This design was run with a modified .lib file in place of the original IHP SG13G2 PDK's. Gate delays, capacitances and power were changed (see the excerpt below), so these are not the results of the original IHP SG13G2. The PDK's .lef, .gds and wire RC files are unchanged.

[src/rtl/us_timming_req_driver_mc.sv]
// Multi-channel upstream timing request driver: drains one cache FIFO (or emits a simulated
// frame when it is empty) onto a single ready/valid flow through a 2-entry output buffer.
module us_timming_req_driver_mc #(
  parameter int unsigned DATA_W    = 128,
  parameter int unsigned NUM_CH    = 4,
  parameter int unsigned CH_W      = 2,
  parameter int unsigned CNT_W     = 12,
  parameter int unsigned MAX_BURST = 256,
  parameter int unsigned SIM_BEATS = 4,
  parameter int unsigned TIMEOUT   = 1024
) (
  input  logic                      sys_clk_i,
  input  logic                      rst_i,
  input  logic                      transmit_start_trigger_i,
  input  logic [CH_W-1:0]           ch_sel_i,
  input  logic [23:0]               sim_id_i,
  output logic [NUM_CH-1:0]         us_timming_rd_en_o,
  input  logic [NUM_CH*DATA_W-1:0]  us_timming_dout_i,
  input  logic [NUM_CH-1:0]         us_timming_empty_i,
  input  logic [NUM_CH*CNT_W-1:0]   us_timming_cache_count_i,
  input  logic                      us_timming_flow_rdy_i,
  output logic                      us_timming_flow_vld_o,
  output logic [DATA_W-1:0]         us_timming_flow_o,
  output logic                      us_timming_flow_last_o,
  output logic                      busy_o,
  output logic                      transmit_done_pluse_o,
  output logic                      timeout_o
);

  localparam int unsigned BW   = CNT_W + 1;
  localparam int unsigned TW   = $clog2(TIMEOUT);
  localparam int unsigned HdrW = 104;
  localparam int unsigned PadW = DATA_W - HdrW;

  localparam logic [1:0] StIdle = 2'd0;
  localparam logic [1:0] StRead = 2'd1;
  localparam logic [1:0] StSim  = 2'd2;
  localparam logic [1:0] StDone = 2'd3;

  logic [1:0]        state_q, state_d;
  logic [CH_W-1:0]   ch_q, ch_d;
  logic [23:0]       sim_id_q, sim_id_d;
  logic [BW-1:0]     len_q, len_d;
  logic [BW-1:0]     issued_q, issued_d;
  logic [BW-1:0]     pushed_q, pushed_d;
  logic              in_flight_q, in_flight_d;
  logic [DATA_W-1:0] ent0_q, ent0_d, ent1_q, ent1_d;
  logic              last0_q, last0_d, last1_q, last1_d;
  logic [1:0]        occ_q, occ_d;
  logic [TW-1:0]     tmo_q, tmo_d;
  logic              tmo_flag_q, tmo_flag_d;
  logic [15:0]       frame_q, frame_d;

  logic [DATA_W-1:0] sel_data;
  logic              sel_empty;
  logic [CNT_W-1:0]  trig_cnt;
  logic              trig_ch_ok;
  logic              pop, push, push_last, rd_req, starve;
  logic [DATA_W-1:0] push_data, sim_data;
  logic [2:0]        fill;
  logic [HdrW-1:0]   sim_hdr;

  // Per-channel muxing done by loop so out-of-range selects simply match nothing.
  always_comb begin
    sel_data   = '0;
    sel_empty  = 1'b1;
    trig_cnt   = '0;
    trig_ch_ok = 1'b0;
    for (int k = 0; k < int'(NUM_CH); k++) begin
      if (ch_q == CH_W'(k)) begin
        sel_data  = us_timming_dout_i[k*DATA_W +: DATA_W];
        sel_empty = us_timming_empty_i[k];
      end
      if (ch_sel_i == CH_W'(k)) begin
        trig_cnt   = us_timming_cache_count_i[k*CNT_W +: CNT_W];
        trig_ch_ok = 1'b1;
      end
    end
  end

  always_comb begin
    sim_hdr = {32'hFDF7_EB90, 16'(SIM_BEATS * DATA_W / 8), 8'h40, sim_id_q[23:16], 8'h00,
               sim_id_q[15:8], sim_id_q[7:0], frame_q};
    if (pushed_q == '0) begin
      sim_data = {sim_hdr, {PadW{1'b0}}};
    end else begin
      sim_data = {(DATA_W/32){frame_q, 16'(pushed_q)}};
    end
  end

  assign pop = (occ_q != 2'd0) & us_timming_flow_rdy_i;
  // Buffer slots already claimed after this cycle's pop; a new read needs one free.
  assign fill = {1'b0, occ_q} + {2'b00, in_flight_q} - {2'b00, pop};
  assign rd_req = (state_q == StRead) & !sel_empty & (issued_q < len_q) & (fill <= 3'd1);
  assign starve = (occ_q == 2'd0) & !in_flight_q & sel_empty;

  always_comb begin
    us_timming_rd_en_o = '0;
    for (int k = 0; k < int'(NUM_CH); k++) begin
      us_timming_rd_en_o[k] = rd_req & (ch_q == CH_W'(k));
    end
  end

  always_comb begin
    push      = 1'b0;
    push_data = sel_data;
    push_last = 1'b0;
    if (state_q == StRead) begin
      push      = in_flight_q;
      push_last = (pushed_q + BW'(1)) == len_q;
    end else if (state_q == StSim) begin
      push      = (pushed_q < BW'(SIM_BEATS)) & ((occ_q != 2'd2) | pop);
      push_data = sim_data;
      push_last = pushed_q == BW'(SIM_BEATS - 1);
    end
  end

  always_comb begin
    ent0_d  = ent0_q;
    ent1_d  = ent1_q;
    last0_d = last0_q;
    last1_d = last1_q;
    occ_d   = occ_q;
    if (pop && push) begin
      if (occ_q == 2'd1) begin
        ent0_d  = push_data;
        last0_d = push_last;
      end else begin
        ent0_d  = ent1_q;
        last0_d = last1_q;
        ent1_d  = push_data;
        last1_d = push_last;
      end
    end else if (pop) begin
      ent0_d  = ent1_q;
      last0_d = last1_q;
      occ_d   = occ_q - 2'd1;
    end else if (push) begin
      if (occ_q == 2'd0) begin
        ent0_d  = push_data;
        last0_d = push_last;
      end else begin
        ent1_d  = push_data;
        last1_d = push_last;
      end
      occ_d = occ_q + 2'd1;
    end
  end

  always_comb begin
    state_d     = state_q;
    ch_d        = ch_q;
    sim_id_d    = sim_id_q;
    len_d       = len_q;
    issued_d    = issued_q + BW'(rd_req);
    pushed_d    = pushed_q + BW'(push);
    in_flight_d = rd_req;
    tmo_d       = tmo_q;
    tmo_flag_d  = tmo_flag_q;
    frame_d     = frame_q;
    unique case (state_q)
      StIdle: begin
        if (transmit_start_trigger_i) begin
          ch_d       = ch_sel_i;
          sim_id_d   = sim_id_i;
          len_d      = (trig_cnt > CNT_W'(MAX_BURST)) ? BW'(MAX_BURST) : {1'b0, trig_cnt};
          issued_d   = '0;
          pushed_d   = '0;
          tmo_d      = '0;
          tmo_flag_d = 1'b0;
          state_d    = (!trig_ch_ok || trig_cnt == '0) ? StSim : StRead;
        end
      end
      StRead: begin
        if (pop && last0_q) begin
          state_d = StDone;
        end else if (starve) begin
          if (tmo_q == TW'(TIMEOUT - 1)) begin
            state_d    = StDone;
            tmo_flag_d = 1'b1;
          end else begin
            tmo_d = tmo_q + TW'(1);
          end
        end else begin
          tmo_d = '0;
        end
      end
      StSim: begin
        if (pop && last0_q) begin
          state_d = StDone;
          frame_d = frame_q + 16'd1;
        end
      end
      default: begin
        state_d    = StIdle;
        tmo_flag_d = 1'b0;
      end
    endcase
  end

  always_ff @(posedge sys_clk_i) begin
    if (rst_i) begin
      state_q     <= StIdle;
      ch_q        <= '0;
      sim_id_q    <= '0;
      len_q       <= '0;
      issued_q    <= '0;
      pushed_q    <= '0;
      in_flight_q <= 1'b0;
      ent0_q      <= '0;
      ent1_q      <= '0;
      last0_q     <= 1'b0;
      last1_q     <= 1'b0;
      occ_q       <= 2'd0;
      tmo_q       <= '0;
      tmo_flag_q  <= 1'b0;
      frame_q     <= '0;
    end else begin
      state_q     <= state_d;
      ch_q        <= ch_d;
      sim_id_q    <= sim_id_d;
      len_q       <= len_d;
      issued_q    <= issued_d;
      pushed_q    <= pushed_d;
      in_flight_q <= in_flight_d;
      ent0_q      <= ent0_d;
      ent1_q      <= ent1_d;
      last0_q     <= last0_d;
      last1_q     <= last1_d;
      occ_q       <= occ_d;
      tmo_q       <= tmo_d;
      tmo_flag_q  <= tmo_flag_d;
      frame_q     <= frame_d;
    end
  end

  assign us_timming_flow_vld_o  = occ_q != 2'd0;
  assign us_timming_flow_o      = ent0_q;
  assign us_timming_flow_last_o = (occ_q != 2'd0) & last0_q;
  assign busy_o                 = state_q != StIdle;
  assign transmit_done_pluse_o  = state_q == StDone;
  assign timeout_o              = (state_q == StDone) & tmo_flag_q;

endmodule

[config.mk]
export PLATFORM = ihp-sg13g2
export DESIGN_NAME = us_timming_req_driver_mc
export DESIGN_NICKNAME = d
export VERILOG_FILES = /design/src/rtl/us_timming_req_driver_mc.sv
export SDC_FILE = /design/constraint.sdc
export NUM_CORES = 1
export LEC_CHECK = 0
export BUFFER_PORTS_ARGS = -buffer_cell sg13g2_buf_2
export CAP_MARGIN = 20
export CORE_AREA = 25 25 285 288
export CTS_CLUSTER_DIAMETER = 50
export DETAILED_ROUTE_END_ITERATION = 7
export DIE_AREA = 0 0 310 313
export GPL_TIMING_DRIVEN = 1
export LIB_FILES = /design/modified/sg13g2_stdcell_typ_1p20V_25C.lib
export PLACE_DENSITY = 0.95
export SYNTH_ARGS = -nofsm -noshare
export SYNTH_HDL_FRONTEND = slang
export SYNTH_SLANG_ARGS = --single-unit
export TNS_END_PERCENT = 20
[constraint.sdc]
create_clock -name sys_clk_i -period 4.3 [get_ports sys_clk_i]
set_input_delay 0.645 -clock sys_clk_i [delete_from_list [all_inputs] [get_ports sys_clk_i]]
set_output_delay 0.645 -clock sys_clk_i [all_outputs]
set_load 0.02 [all_outputs]
[ihp-sg13g2_excerpts/config.mk]
# From ihp-sg13g2/config.mk (excerpt)
# A value set with ?= is a default, which the design's own settings replace.
export DONT_USE_CELLS += \
sg13g2_lgcp_1 \
sg13g2_sighold \
sg13g2_slgcp_1 \
sg13g2_dfrbp_2
export MIN_ROUTING_LAYER    ?= Metal2
export MAX_ROUTING_LAYER    ?= Metal5
[ihp-sg13g2_excerpts/tech.lef]
# From ihp-sg13g2/lef/sg13g2_tech.lef (excerpt)
LAYER Metal2
  TYPE ROUTING ;
  DIRECTION VERTICAL ;
  PITCH 0.48 ;
  WIDTH 0.20 ;
END Metal2
LAYER Metal3
  TYPE ROUTING ;
  DIRECTION HORIZONTAL ;
  PITCH 0.42 ;
  WIDTH 0.20 ;
END Metal3
LAYER Metal4
  TYPE ROUTING ;
  DIRECTION VERTICAL ;
  PITCH 0.48 ;
  WIDTH 0.20 ;
END Metal4
LAYER Metal5
  TYPE ROUTING ;
  DIRECTION HORIZONTAL ;
  PITCH 0.42 ;
  WIDTH 0.20 ;
END Metal5
# From ihp-sg13g2/lef/sg13g2_stdcell.lef (excerpt)
SITE CoreSite
  CLASS CORE ;
  SIZE 0.48 BY 3.78 ;
END CoreSite
[ihp-sg13g2_excerpts/setRC.tcl]
# From ihp-sg13g2/setRC.tcl (excerpt)
# Resistance in kohm and capacitance in pF, per um of wire. Final timing uses extracted values instead.
set_layer_rc -layer Metal2 -resistance 2.53519E-03 -capacitance 1.69121E-04
set_layer_rc -layer Metal3 -resistance 1.54329E-03 -capacitance 1.82832E-04
set_layer_rc -layer Metal4 -resistance 6.31424E-04 -capacitance 1.66454E-04
set_layer_rc -layer Metal5 -resistance 6.84051E-04 -capacitance 8.57431E-05
set_wire_rc -signal -resistance 2.07259E-03 -capacitance 1.73072E-04
set_wire_rc -clock -resistance 2.48603E-03 -capacitance 1.44812E-04
[ihp-sg13g2_excerpts/modified/cells.lib]
/* modified .lib: these are not the original PDK's values */
/* Excerpt of the modified library that the flow read. Cells: for some kinds of gate, the type with
   the most total area after synthesis of the first run. It also covers part of the worst setup path
   after layout of the first run. Delay tables are given for some arcs of that path, cut to the rows
   and columns near its slews and loads. Where several tables fit an arc's edges, the slowest sets
   its delay; tables that set no delay on this path are left out. Further tables are examples, with
   their first few index points only. Everything else is left out. */
/* /design/modified/sg13g2_stdcell_typ_1p20V_25C.lib (modified) */
library (sg13g2_stdcell_typ_1p20V_25C) {
  delay_model : table_lookup;
  capacitive_load_unit (1,pf);
  leakage_power_unit : "1pW";
  time_unit : "1ns";
  voltage_unit : "1V";
  input_threshold_pct_fall : 50;
  input_threshold_pct_rise : 50;
  nom_voltage : 1.2;
  output_threshold_pct_fall : 50;
  output_threshold_pct_rise : 50;
  slew_lower_threshold_pct_fall : 20;
  slew_lower_threshold_pct_rise : 20;
  slew_upper_threshold_pct_fall : 80;
  slew_upper_threshold_pct_rise : 80;
  power_lut_template (POWER_7x7ds1) {
    variable_1 : input_transition_time;
    variable_2 : total_output_net_capacitance;
  }
  lu_table_template (TIMING_DELAY_7x7ds1) {
    variable_1 : input_net_transition;
    variable_2 : total_output_net_capacitance;
  }
  power_lut_template (passive_POWER_7x1ds1) {
    variable_1 : input_transition_time;
  }
  cell (sg13g2_a21oi_1) {
    area : 9.072;
    cell_leakage_power : 64.1071;
    pin (Y) {
      direction : "output";
      function : "!((A1*A2)+B1)";
    }
    pin (A1) {
      direction : "input";
      capacitance : 0.00340573;
    }
    pin (A2) {
      direction : "input";
      capacitance : 0.00344592;
    }
    pin (B1) {
      direction : "input";
      capacitance : 0.00325247;
    }
  }
  cell (sg13g2_a22oi_1) {
    area : 10.8486;
    pin (Y) {
      direction : "output";
      function : "!((A1*A2)+(B1*B2))";
      timing () {
        related_pin : "B1";
        timing_sense : negative_unate;
        timing_type : combinational;
        when : "(A1 * !A2)";
        cell_fall (TIMING_DELAY_7x7ds1) {
          index_1 ("0.0186, 0.0966, 0.174");
          index_2 ("0.001, 0.0234");
          values ( \
            "0.0443971, 0.149751", \
            "0.0735335, 0.191846", \
            "0.091247, 0.227532" \
          );
        }
      }
    }
    pin (A1) {
      direction : "input";
      capacitance : 0.00350708;
    }
    pin (A2) {
      direction : "input";
      capacitance : 0.00349813;
    }
    pin (B1) {
      direction : "input";
      capacitance : 0.00343279;
    }
    pin (B2) {
      direction : "input";
      capacitance : 0.00340739;
    }
  }
  cell (sg13g2_and2_1) {
    area : 9.072;
    cell_leakage_power : 83.9421;
    pin (X) {
      direction : "output";
      function : "(A*B)";
      timing () {
        related_pin : "A";
        timing_sense : positive_unate;
        timing_type : combinational;
        cell_rise (TIMING_DELAY_7x7ds1) {
          index_1 ("0.0186, 0.0966, 0.174");
          index_2 ("0.001, 0.0234");
          values ( \
            "0.0841978, 0.171554", \
            "0.125079, 0.213671", \
            "0.151906, 0.241548" \
          );
        }
      }
    }
    pin (A) {
      direction : "input";
      capacitance : 0.00348331;
    }
    pin (B) {
      direction : "input";
      capacitance : 0.00347448;
    }
  }
  cell (sg13g2_buf_1) {
    area : 7.2576;
    cell_leakage_power : 78.3251;
    pin (X) {
      direction : "output";
      function : "A";
      timing () {
        related_pin : "A";
        timing_sense : positive_unate;
        timing_type : combinational;
        cell_rise (TIMING_DELAY_7x7ds1) {
          index_1 ("0.0966, 0.174, 0.3294, 0.6408, 1.263");
          index_2 ("0.0234, 0.039, 0.0648");
          values ( \
            "0.123859, 0.160086, 0.219693", \
            "0.141747, 0.177905, 0.237612", \
            "0.168244, 0.204334, 0.263772", \
            "0.206677, 0.242457, 0.301819", \
            "0.261593, 0.297308, 0.356196" \
          );
        }
      }
    }
    pin (A) {
      direction : "input";
      capacitance : 0.00224076;
    }
  }
  cell (sg13g2_dfrbpq_1) {
    area : 48.9888;
    cell_leakage_power : 311.415;
    pin (Q) {
      direction : "output";
      function : "IQ";
      timing () {
        related_pin : "CLK";
        timing_sense : non_unate;
        timing_type : rising_edge;
        cell_rise (TIMING_DELAY_7x7ds1) {
          index_1 ("0.0186, 0.0966");
          index_2 ("0.001, 0.0234, 0.039");
          values ( \
            "0.131302, 0.186107, 0.222492", \
            "0.162862, 0.21815, 0.254633" \
          );
        }
      }
    }
    pin (CLK) {
      direction : "input";
      capacitance : 0.0026035;
      internal_power () {
        rise_power (passive_POWER_7x1ds1) {
          index_1 ("0.0186, 0.0966");
          values ( \
            "0.00806416, 0.00778216" \
          );
        }
      }
    }
    pin (D) {
      direction : "input";
      capacitance : 0.00133444;
    }
    pin (RESET_B) {
      direction : "input";
      capacitance : 0.00478146;
    }
    ff (IQ,IQN) {
      clear : "RESET_B'";
      clocked_on : "CLK";
      next_state : "D";
    }
  }
  cell (sg13g2_inv_1) {
    area : 5.4432;
    cell_leakage_power : 73.0837;
    pin (Y) {
      direction : "output";
      function : "!(A)";
      timing () {
        related_pin : "A";
        timing_sense : negative_unate;
        timing_type : combinational;
        cell_rise (TIMING_DELAY_7x7ds1) {
          index_1 ("0.0186, 0.0966");
          index_2 ("0.001, 0.0234");
          values ( \
            "0.0180969, 0.0747093", \
            "0.0350534, 0.112094" \
          );
        }
      }
    }
    pin (A) {
      direction : "input";
      capacitance : 0.0029248;
    }
  }
  cell (sg13g2_mux4_1) {
    area : 38.1024;
    cell_leakage_power : 302.234;
    pin (X) {
      direction : "output";
      function : "(A0*(!S0*!S1))+(A1*(S0*!S1))+(A2*(!S0*S1))+(A3*(S0*S1))";
      timing () {
        related_pin : "A0";
        timing_sense : positive_unate;
        timing_type : combinational;
        cell_rise (TIMING_DELAY_7x7ds1) {
          index_1 ("0.0186, 0.0966, 0.174");
          index_2 ("0.001, 0.0234");
          values ( \
            "0.131993, 0.208488", \
            "0.163628, 0.240252", \
            "0.190083, 0.267617" \
          );
        }
      }
      internal_power () {
        related_pin : "S1";
        rise_power (POWER_7x7ds1) {
          index_1 ("0.0186, 0.0966");
          index_2 ("0.001, 0.0234, 0.039");
          values ( \
            "0.00468498, 0.00487347, 0.00490226", \
            "0.00486982, 0.00509813, 0.00511312" \
          );
        }
      }
    }
    pin (A0) {
      direction : "input";
      capacitance : 0.00306064;
    }
    pin (A1) {
      direction : "input";
      capacitance : 0.00303571;
    }
    pin (A2) {
      direction : "input";
      capacitance : 0.00305916;
    }
    pin (A3) {
      direction : "input";
      capacitance : 0.00312709;
    }
    pin (S0) {
      direction : "input";
      capacitance : 0.00907366;
    }
    pin (S1) {
      direction : "input";
      capacitance : 0.00551985;
    }
  }
  cell (sg13g2_nand2_1) {
    area : 7.2576;
    cell_leakage_power : 94.2449;
    pin (Y) {
      direction : "output";
      function : "!(A*B)";
      internal_power () {
        related_pin : "B";
        rise_power (POWER_7x7ds1) {
          index_1 ("0.0186, 0.0966");
          index_2 ("0.001, 0.0234");
          values ( \
            "0.0012468, 0.0013411", \
            "0.00114929, 0.00125409" \
          );
        }
      }
    }
    pin (A) {
      direction : "input";
      capacitance : 0.00288593;
    }
    pin (B) {
      direction : "input";
      capacitance : 0.00297812;
    }
  }
  cell (sg13g2_nand4_1) {
    area : 10.8864;
    pin (Y) {
      direction : "output";
      function : "!(A*B*C*D)";
      timing () {
        related_pin : "A";
        timing_sense : negative_unate;
        timing_type : combinational;
        cell_fall (TIMING_DELAY_7x7ds1) {
          index_1 ("0.3294, 0.6408, 1.263");
          index_2 ("0.0234, 0.039");
          values ( \
            "0.351939, 0.477936", \
            "0.444615, 0.589532", \
            "0.580172, 0.759771" \
          );
        }
      }
    }
    pin (A) {
      direction : "input";
      capacitance : 0.00287103;
    }
    pin (B) {
      direction : "input";
      capacitance : 0.00301034;
    }
    pin (C) {
      direction : "input";
      capacitance : 0.00302907;
    }
    pin (D) {
      direction : "input";
      capacitance : 0.00299934;
    }
  }
  cell (sg13g2_nor2_1) {
    area : 7.2576;
    cell_leakage_power : 68.8265;
    pin (Y) {
      direction : "output";
      function : "!(A+B)";
      timing () {
        related_pin : "B";
        timing_sense : negative_unate;
        timing_type : combinational;
        cell_rise (TIMING_DELAY_7x7ds1) {
          index_1 ("0.0966, 0.174, 0.3294, 0.6408");
          index_2 ("0.039, 0.0648");
          values ( \
            "0.293381, 0.442158", \
            "0.327929, 0.476635", \
            "0.395804, 0.54924", \
            "0.507416, 0.682432" \
          );
        }
      }
    }
    pin (A) {
      direction : "input";
      capacitance : 0.00322312;
    }
    pin (B) {
      direction : "input";
      capacitance : 0.0030942;
    }
  }
  cell (sg13g2_o21ai_1) {
    area : 9.072;
    cell_leakage_power : 120.308;
    pin (Y) {
      direction : "output";
      function : "!((A1+A2)*B1)";
      timing () {
        related_pin : "A1";
        timing_sense : negative_unate;
        timing_type : combinational;
        cell_rise (TIMING_DELAY_7x7ds1) {
          index_1 ("0.0186, 0.0966");
          index_2 ("0.001, 0.0234");
          values ( \
            "0.0782046, 0.261644", \
            "0.111558, 0.299557" \
          );
        }
      }
    }
    pin (A1) {
      direction : "input";
      capacitance : 0.00461902;
    }
    pin (A2) {
      direction : "input";
      capacitance : 0.00457662;
    }
    pin (B1) {
      direction : "input";
      capacitance : 0.00439719;
    }
  }
  cell (sg13g2_or2_1) {
    area : 9.072;
    cell_leakage_power : 64.3412;
    pin (X) {
      direction : "output";
      function : "(A+B)";
      timing () {
        related_pin : "A";
        timing_sense : positive_unate;
        timing_type : combinational;
        cell_rise (TIMING_DELAY_7x7ds1) {
          index_1 ("0.0186, 0.0966, 0.174");
          index_2 ("0.001, 0.0234, 0.039");
          values ( \
            "0.055803, 0.121118, 0.164116", \
            "0.0925951, 0.158428, 0.201479", \
            "0.116322, 0.183015, 0.226026" \
          );
        }
      }
    }
    pin (A) {
      direction : "input";
      capacitance : 0.00311063;
    }
    pin (B) {
      direction : "input";
      capacitance : 0.00289437;
    }
  }
  cell (sg13g2_tiehi) {
    area : 7.2576;
    cell_leakage_power : 63.8727;
    pin (L_HI) {
      direction : "output";
      function : "1";
    }
  }
  cell (sg13g2_xor2_1) {
    area : 14.5152;
    cell_leakage_power : 112.738;
    pin (X) {
      direction : "output";
      function : "(A^B)";
      timing () {
        related_pin : "A";
        timing_sense : non_unate;
        timing_type : combinational;
        cell_rise (TIMING_DELAY_7x7ds1) {
          index_1 ("0.0186, 0.0966, 0.174");
          index_2 ("0.001, 0.0234");
          values ( \
            "0.0745823, 0.242147", \
            "0.110921, 0.284184", \
            "0.13316, 0.31957" \
          );
        }
      }
    }
    pin (A) {
      direction : "input";
      capacitance : 0.0064347;
    }
    pin (B) {
      direction : "input";
      capacitance : 0.00575188;
    }
  }
}
# results with the modified .lib
# Use of the excerpt's cells after synthesis of the first run
# cell_type n area_um2
set synth_cell_usage {}
lappend synth_cell_usage {dfrbpq_1 351 17195.1}
lappend synth_cell_usage {mux4_1 139 5296.2}
lappend synth_cell_usage {nand2_1 300 2177.3}
lappend synth_cell_usage {a21oi_1 218 1977.7}
lappend synth_cell_usage {a22oi_1 174 1887.7}
lappend synth_cell_usage {nor2_1 208 1509.6}
lappend synth_cell_usage {buf_1 171 1241.0}
lappend synth_cell_usage {o21ai_1 132 1197.5}
lappend synth_cell_usage {inv_1 176 958.0}
lappend synth_cell_usage {xor2_1 25 362.9}
lappend synth_cell_usage {and2_1 33 299.4}
lappend synth_cell_usage {nand4_1 14 152.4}
lappend synth_cell_usage {or2_1 9 81.6}
lappend synth_cell_usage {tiehi 1 7.3}
lappend synth_cell_usage {{other types (23)} 333 4450.7}
lappend synth_cell_usage {total 2284 38794.4}

# Slew, load and delay along the final worst setup path of the first run
# Extracted parasitics: loads include the wires, and delays are computed at the effective capacitance, not at the whole load.
dict set report layout_path_start {
  kind {register to register}
  launch_clock_arrival_ns 0.2623
}
# cell_type pins edge_in_out input_wire_delay_ns input_transition_ns fanout load_cap_pF arc_delay_ns
set layout_arcs {}
lappend layout_arcs {dfrbpq_1 CLK->Q rise->rise 0.0000 0.0208 5 0.0194 0.1772}
lappend layout_arcs {nor2b_1 B_N->Y rise->rise 0.0001 0.0725 7 0.0438 0.3432}
lappend layout_arcs {nand4_1 A->Y rise->fall 0.0008 0.3684 6 0.0301 0.4185}
lappend layout_arcs {a21oi_1 A2->Y fall->rise 0.0005 0.3748 2 0.0087 0.2129}
lappend layout_arcs {a21oi_1 B1->Y rise->fall 0.0001 0.1486 6 0.0287 0.1784}
lappend layout_arcs {nor2_1 B->Y fall->rise 0.0003 0.2124 5 0.0613 0.4739}
lappend layout_arcs {buf_1 A->X rise->rise 0.0008 0.5146 7 0.0361 0.2200}
lappend layout_arcs {buf_1 A->X rise->rise 0.0005 0.1283 6 0.0296 0.1453}
lappend layout_arcs {buf_1 A->X rise->rise 0.0004 0.1053 8 0.0473 0.1804}
lappend layout_arcs {buf_1 A->X rise->rise 0.0018 0.1640 8 0.0369 0.1704}
lappend layout_arcs {a22oi_1 B1->Y rise->fall 0.0003 0.1298 1 0.0062 0.1104}
lappend layout_arcs {inv_1 A->Y fall->rise 0.0001 0.0942 1 0.0075 0.0566}
dict set report layout_path_end {
  t_arrival_ns 2.9555
  required_ns 4.4672
  path_slack_ns 1.5117
}

# results with the modified .lib
==> results of run 1 <==
synthesized netlist by cell type (all sizes together):
cell	count
nor4	12
a221oi	22
xnor2	17
or2	9
nand4	14
nand2	301
buf	257
o21ai	132
nand3	23
dlygate4sd1	1
nor3	33
and4	7
mux4	139
tiehi	1
or3	5
nand3b	2
nor2	210
a21oi	218
and2	33
mux2	77
dfrbpq	351
and3	6
nor2b	22
a22oi	174
xor2	25
nand2b	13
inv	177
a21o	3
path summary, 6_finish.rpt:
check                          start                                 end  slack, ns
max reg2reg  state_q[1]$_SDFFE_PP0P_  us_timming_flow_o[56]$_SDFFE_PP0P_       1.51
min reg2reg  issued_q[12]$_SDFF_PP0_             issued_q[12]$_SDFF_PP0_       0.26
max          state_q[1]$_SDFFE_PP0P_  us_timming_flow_o[56]$_SDFFE_PP0P_       1.51
min          issued_q[12]$_SDFF_PP0_             issued_q[12]$_SDFF_PP0_       0.26
routing by layer:
| metal | share of wire (%) | vias to the layer above |
|---|---|---|
| Metal5 | 0.18 | - |
| Metal4 | 10 | 32 |
| Metal3 | 41 | 1644 |
| Metal2 | 48 | 10600 |
| Metal1 | - | 10300 |
logic make-up after synthesis:
family,Yosys count,synth area share (%)
AOI/OAI and AO/OA,549,14.0
xor gates and xnor gates,42,1.57
buffers and inverters,435,8.68
DFF,351,44.3
muxes,216,17.3
other,1,0.0187
and+or+nand+nor,690,14.2
stage by stage:
step | hold WS [ns] | utilization (%) | instances | setup WS [ns] | area [um2]
after floorplan | 0.242 | - | 2634 | 2.18 | 41300
final | 0.262 | 74.6 | 3454 | 1.51 | 50500
after global routing | 0.273 | 74.6 | 3454 | 1.34 | 50500
after CTS | 0.261 | 74.6 | 3454 | 1.58 | 50500
after global placement | 0.252 | 70.1 | 3360 | 1.76 | 47400
after detailed placement | 0.252 | 70.1 | 3360 | 1.59 | 47400
area by class of cell:
cell class              instances  area, um2
tie cells                     351       2550
flip-flops and latches        351      17200
inverters                     177        965
multi-input cells            1497      18200
fillers                      2675      17100
repair buffers                984       8470
clock inverters                13        116
clock buffers                  81       2940
registers in the layout, indices dropped and copies added, names as in the netlist, 9 cells and up:
register,count
pushed_q,13
issued_q,13
sim_id_q,24
tmo_q,10
len_q,9
frame_q,16
ent1_q,128
us_timming_flow_o,128
worst register-to-register path, stage delays in order, from the launching register on:
cell	delay, ns
dfrbpq_1	0.18
nor2b_1	0.34
nand4_1	0.42
a21oi_1	0.21
a21oi_1	0.18
nor2_1	0.47
buf_1	0.22
buf_1	0.15
buf_1	0.18
buf_1	0.17
a22oi_1	0.11
inv_1	0.06
power groups by stage:
stage          registers [W]  clock network [W]  logic (W)
2_1_floorplan        0.00345                  0   0.000555
3_3_place_gp         0.00342                  0   0.000996
3_5_place_dp         0.00343                  0    0.00103
4_1_cts              0.00341            0.00259    0.00105
5_1_grt              0.00341            0.00272    0.00116
6_report             0.00341            0.00261    0.00108
cell usage in the layout (no fill, tap or decap), types with 14 or more instances in the layout:
master,instances
nor2b_1,21
inv_1,176
mux4_1,139
xnor2_1,17
nand2_1,300
a21oi_1,218
nor2_1,208
a22oi_1,174
tiehi,351
nand4_1,14
buf_1,253
buf_2,744
nor3_1,33
mux2_1,77
xor2_1,25
o21ai_1,132
buf_16,56
nand3_1,23
a221oi_1,22
and2_1,33
dfrbpq_1,351
==> impl_metrics.yaml, run 1 <==
status:
  run_status: "finished clean"
sta:
  timing.setup.tns_ns: 0
  clock_skew_ns: 0.0139
  fin_crit_sh_pct: 64.8
  max-slew-margin-rel_pct: 79.5
  drv_fanout: 0
  worstMarginPinSlew_ns: 0.515
  grt_setup_unrepaired: "false"
  setup_violations: 0
  min_period_ns: 2.79
  hold_viol_final: 0
  slew_viol_final: 0
  fmaxAchievable_mhz: 359
pwr:
  p_clk_share_pct: 36.8
  ir_worst_vdd_mv: 2.95
  comb_power_share_pct: 15.3
  p_total_w: 0.00710
  p_sw_w: 0.00184
  p_int_w: 0.00526
  p_leak_nw: 1360
  p_sw_share_pct: 25.9
  power_density_nw_per_um2: 141
  p_seq_share_pct: 48.0
logic_synthesis:
  syn-cell-area_um2: 38800
  yosys.area.top_type: "dfrbpq_1"
  syn_avg_cell_area_um2: 17.0
  synth_top_area_share_pct: 44.3
  synth.yosys.seq_area_share_pct: 44.3
  yosys-top-cells-area: "dfrbpq_1, mux4_1, nand2_1"
  ys_seq_elements: 351
  yosysWarnings: 1
  synthDistinctLibCells: 37
  syn_inst: 2284
worst_setup_path:
  path_max_fanout: 8
  worstSetupPathType: "flop to flop"
  path_buf_inv: 5
  cp-end-kind: "flop"
  crit_path_cell_trace: "nor2b_1, nand4_1, a21oi_1, a21oi_1, nor2_1, buf_1, buf_1, buf_1, buf_1, a22oi_1, inv_1"
  cp-start-kind: "flop"
  critPathSlowestCell: "nor2_1"
  critical-path-top-delay-family: "simple AND/OR/NAND/NOR gates"
  rr_worst_depth: 11
  cp.required_ns: 4.47
  cp_common_cell: "buf_1"
  slowest_delay_ns: 0.47
  worst_ep_arrival_time_ns: 2.96
  cp.depth: 11
cts:
  cts.sinks: 351
  postCtsSetupRepairBufs: 0
  hold_buffers: 0
  tritoncts: "built"
  clock_path_buffers: 3
  cts.clk_slew.worst_paths_ns: 0.02
  numCtsBuffers: 61
  cts_root_buf: "buf_8"
  cts_resized: 0
  clock_latency_ns: 0.27
  htree_levels: 3
floorplanning:
  dieArea_um2: 97000
  core-area_um2: 67600
  start_util_pct: 57.4
  n_tap_cell: 0
  std_cell_rows: 69
  io_pins: 731
  fp.dieW_um: 310
  die_h_um: 313
placed_design:
  numPortBuffers: 730
  gp_congestion: 0.666
  dp_hpwl_um: 107000
routing:
  vias_per_cell: 6.54
  wl_metal4_um: 13300
  dr.pass1.iters: 5
  wire_per_inst_um: 38.6
  wl_metal2_um: 64400
  drc: 0
  wl_metal3_um: 55200
  ant_nets: 0
  first_iter_violations: 2315
  vias: 22600
  wl_um: 133000
global_routing:
  grt_pass1_vias: 21600
  grt-ovfl-total: 0
  grt_util_metal4_pct: 2.49
  grt_pass1_wl_um: 187000
  use_metal3_pct: 25.3
  metal2_usage_pct: 43.1
  antenna_found_initial: 1
  grt_busiest_layer: "Metal2"
  track_usage_pct: 17.2
  grt_max_degree: 9
min_path:
  hp-class: "flop to flop"
  hold_path_depth: 1
finish:
  finalNetCount: 4017
  area_growth_pct: 30.1
  num_antenna_cells: 0
  drive_gt1_share_pct: 24.1
run:
  cap_violations: 0
(Power assumes the default switching activity.)
==> run 2, diff against run 1 <==
CORE_AREA = 25 25 311 314   (was 25 25 285 288)
DIE_AREA = 0 0 336 339   (was 0 0 310 313)
PLACE_DENSITY = 0.84   (was 0.95)
clock period = 2.31 ns   (was 4.3 ns; I/O delays follow)
# results with the modified .lib
==> run 2 against run 1 <==
- design area rose by 1.6%
- global-route usage is 3.1 points lower
- utilization is 12 points lower
- critical path depth is the same
- via count down 6.2%
- sequential cell count is the same
- worst setup slack got worse by 1.3 ns
- clock-buffer cell count is 2 higher
- critical path type unchanged
- critical endpoint is now ent1_q[21]$_SDFFE_PP0P_
==> impl_metrics.yaml, run 2 (same netlist as run 1, synthesis figures left out) <==
cts:
  tritoncts: "built"
  clock_path_buffers: 3
  htree_levels: 3
  cts_root_buf: "buf_16"
  cts.clk_slew.worst_paths_ns: 0.02
  hold_buffers: 0
  postCtsSetupRepairBufs: 0
  numCtsBuffers: 64
  cts_resized: 0
  clock_latency_ns: 0.23
  cts.sinks: 351
worst_setup_path:
  cp_common_cell: "buf_1"
  critPathSlowestCell: "o21ai_1"
  worstSetupPathType: "flop to flop"
  critical-path-top-delay-family: "simple AND/OR/NAND/NOR gates"
  r2r_end: "ent1_q[21]$_SDFFE_PP0P_"
  r2r-start: "pushed_q[11]$_SDFF_PP0_"
  crit_path_cell_trace: "nor4_2, nand4_1, o21ai_1, buf_1, nand2_1, buf_1, buf_1, buf_1, nor2_1, a21oi_1, nor2_1"
  path_max_fanout: 8
  path_buf_inv: 4
  cp-end-kind: "flop"
  slowest_delay_ns: 0.30
  rr_worst_depth: 11
  crit_end: "ent1_q[21]$_SDFFE_PP0P_"
  startpoint: "pushed_q[11]$_SDFF_PP0_"
  worst_ep_arrival_time_ns: 2.24
  rrSetupSlack_ns: 0.20
  cp.depth: 11
  cp.required_ns: 2.44
  cp-start-kind: "flop"
placed_design:
  dp_cells: 3402
  dp_hpwl_um: 108000
  numPortBuffers: 730
  dpl_cell_area_um2: 47900
  gp_congestion: 0.683
pwr:
  ir_worst_vdd_mv: 6.02
  p_leak_nw: 2220
  p_sw_share_pct: 25.2
  p_int_w: 0.0102
  p_clk_share_pct: 38.7
  p_sw_w: 0.00342
  power_density_nw_per_um2: 265
  p_seq_share_pct: 46.7
  comb_power_share_pct: 14.6
global_routing:
  track_usage_pct: 14.1
  grt-ovfl-total: 0
  metal2_usage_pct: 34.3
  use_metal3_pct: 22.1
  antenna_found_initial: 2
  grt_max_degree: 9
  grt_pass1_wl_um: 177000
  grt_pass1_vias: 20900
  grt_util_metal4_pct: 1.22
  grt_busiest_layer: "Metal2"
sta:
  worstMarginPinSlew_ns: 0.634
  slew_viol_final: 0
  grt_setup_unrepaired: "false"
  fin_hold_ws_ns: 0.261
  hold_viol_final: 0
  min_period_ns: 2.11
  fmaxAchievable_mhz: 474
  setup_violations: 0
  timing.setup.tns_ns: 0
  clock_skew_ns: 0.00844
  drv_fanout: 0
  max-slew-margin-rel_pct: 74.7
  fin_crit_sh_pct: 91.4
floorplanning:
  fp.dieW_um: 336
  dieArea_um2: 114000
  start_util_pct: 47.4
  io_pins: 731
  n_tap_cell: 0
  std_cell_rows: 76
  die_h_um: 339
  core-area_um2: 81900
min_path:
  hold_path_depth: 1
  hp-class: "flop to flop"
finish:
  mostFrequentLayoutCells: "buf_2, dfrbpq_1, tiehi"
  fin_util_pct: 62.6
  area_growth_pct: 32.1
  final_common_cell: "buf_2"
  final_area_um2: 51300
  finalNetCount: 4062
  drive_gt1_share_pct: 24.9
  instances_no_fill: 3502
routing:
  wl_um: 128000
  wire_per_inst_um: 36.5
  vias: 21200
  ant_nets: 0
  vias_per_cell: 6.05
  dr.pass1.iters: 5
  drc: 0
  first_iter_violations: 1513
status:
  run_status: "finished clean"
run:
  cap_violations: 0
[run 2: changes by cell type in the layout (fill, tap and decap cells not counted), sizes merged]
cell and delta:
antennanp +1, buf +44, inv +3
[run 2: how the worst min path moves through the flow]
stage	startpoint	end	slack [ns]
6_report	issued_q[10]$_SDFF_PP0_	issued_q[10]$_SDFF_PP0_	0.26
5_1_grt	sim_id_i[11]	sim_id_q[11]$_SDFFE_PP0P_	0.25
4_1_cts	sim_id_i[18]	sim_id_q[18]$_SDFFE_PP0P_	0.24
3_5_place_dp	issued_q[10]$_SDFF_PP0_	issued_q[10]$_SDFF_PP0_	0.26
3_3_place_gp	issued_q[10]$_SDFF_PP0_	issued_q[10]$_SDFF_PP0_	0.25
2_1_floorplan	issued_q[10]$_SDFF_PP0_	issued_q[10]$_SDFF_PP0_	0.24
[run 2: layout make-up]
class | count | area [um2]
antenna | 1 | 5.44
fill | 4121 | 30600
timing repair buffer | 1026 | 8920
sequential | 351 | 17200
multi-input combinational | 1497 | 18200
tie | 351 | 2550
inverter | 177 | 965
clock buffer | 83 | 3260
clock inverter | 16 | 145
[run 2: per-stage QoR]
stage          worst slack, ns  total power [W]
6_report                 0.199           0.0136
3_5_place_dp             0.105          0.00831
2_1_floorplan            0.686          0.00745
4_1_cts                 0.0672           0.0136
3_3_place_gp             0.186          0.00827
5_1_grt                0.00356           0.0140
[run 2: power groups by stage]
stage	sequential, W	clock, W	combinational, W
after detailed placement	0.00637	0	0.00194
final	0.00634	0.00526	0.00199
after CTS	0.00634	0.00526	0.00196
after global routing	0.00635	0.00549	0.00216
after floorplan	0.00642	0	0.00103
after global placement	0.00637	0	0.00191
[run 2: per-layer routing]
| layer | vias to the layer above | wire length, um |
|---|---|---|
| Metal5 | - | 108 |
| Metal2 | 9822 | 64300 |
| Metal4 | 15 | 7550 |
| Metal1 | 10400 | - |
| Metal3 | 916 | 55700 |
[run 2: worst reg2reg max path, stage delays in order (launching register included)]
cell and delay (ns):
dfrbpq_1 0.21, nor4_2 0.28, nand4_1 0.24, o21ai_1 0.30
buf_1 0.14, nand2_1 0.22, buf_1 0.18, buf_1 0.12
buf_1 0.11, nor2_1 0.09, a21oi_1 0.06, nor2_1 0.05
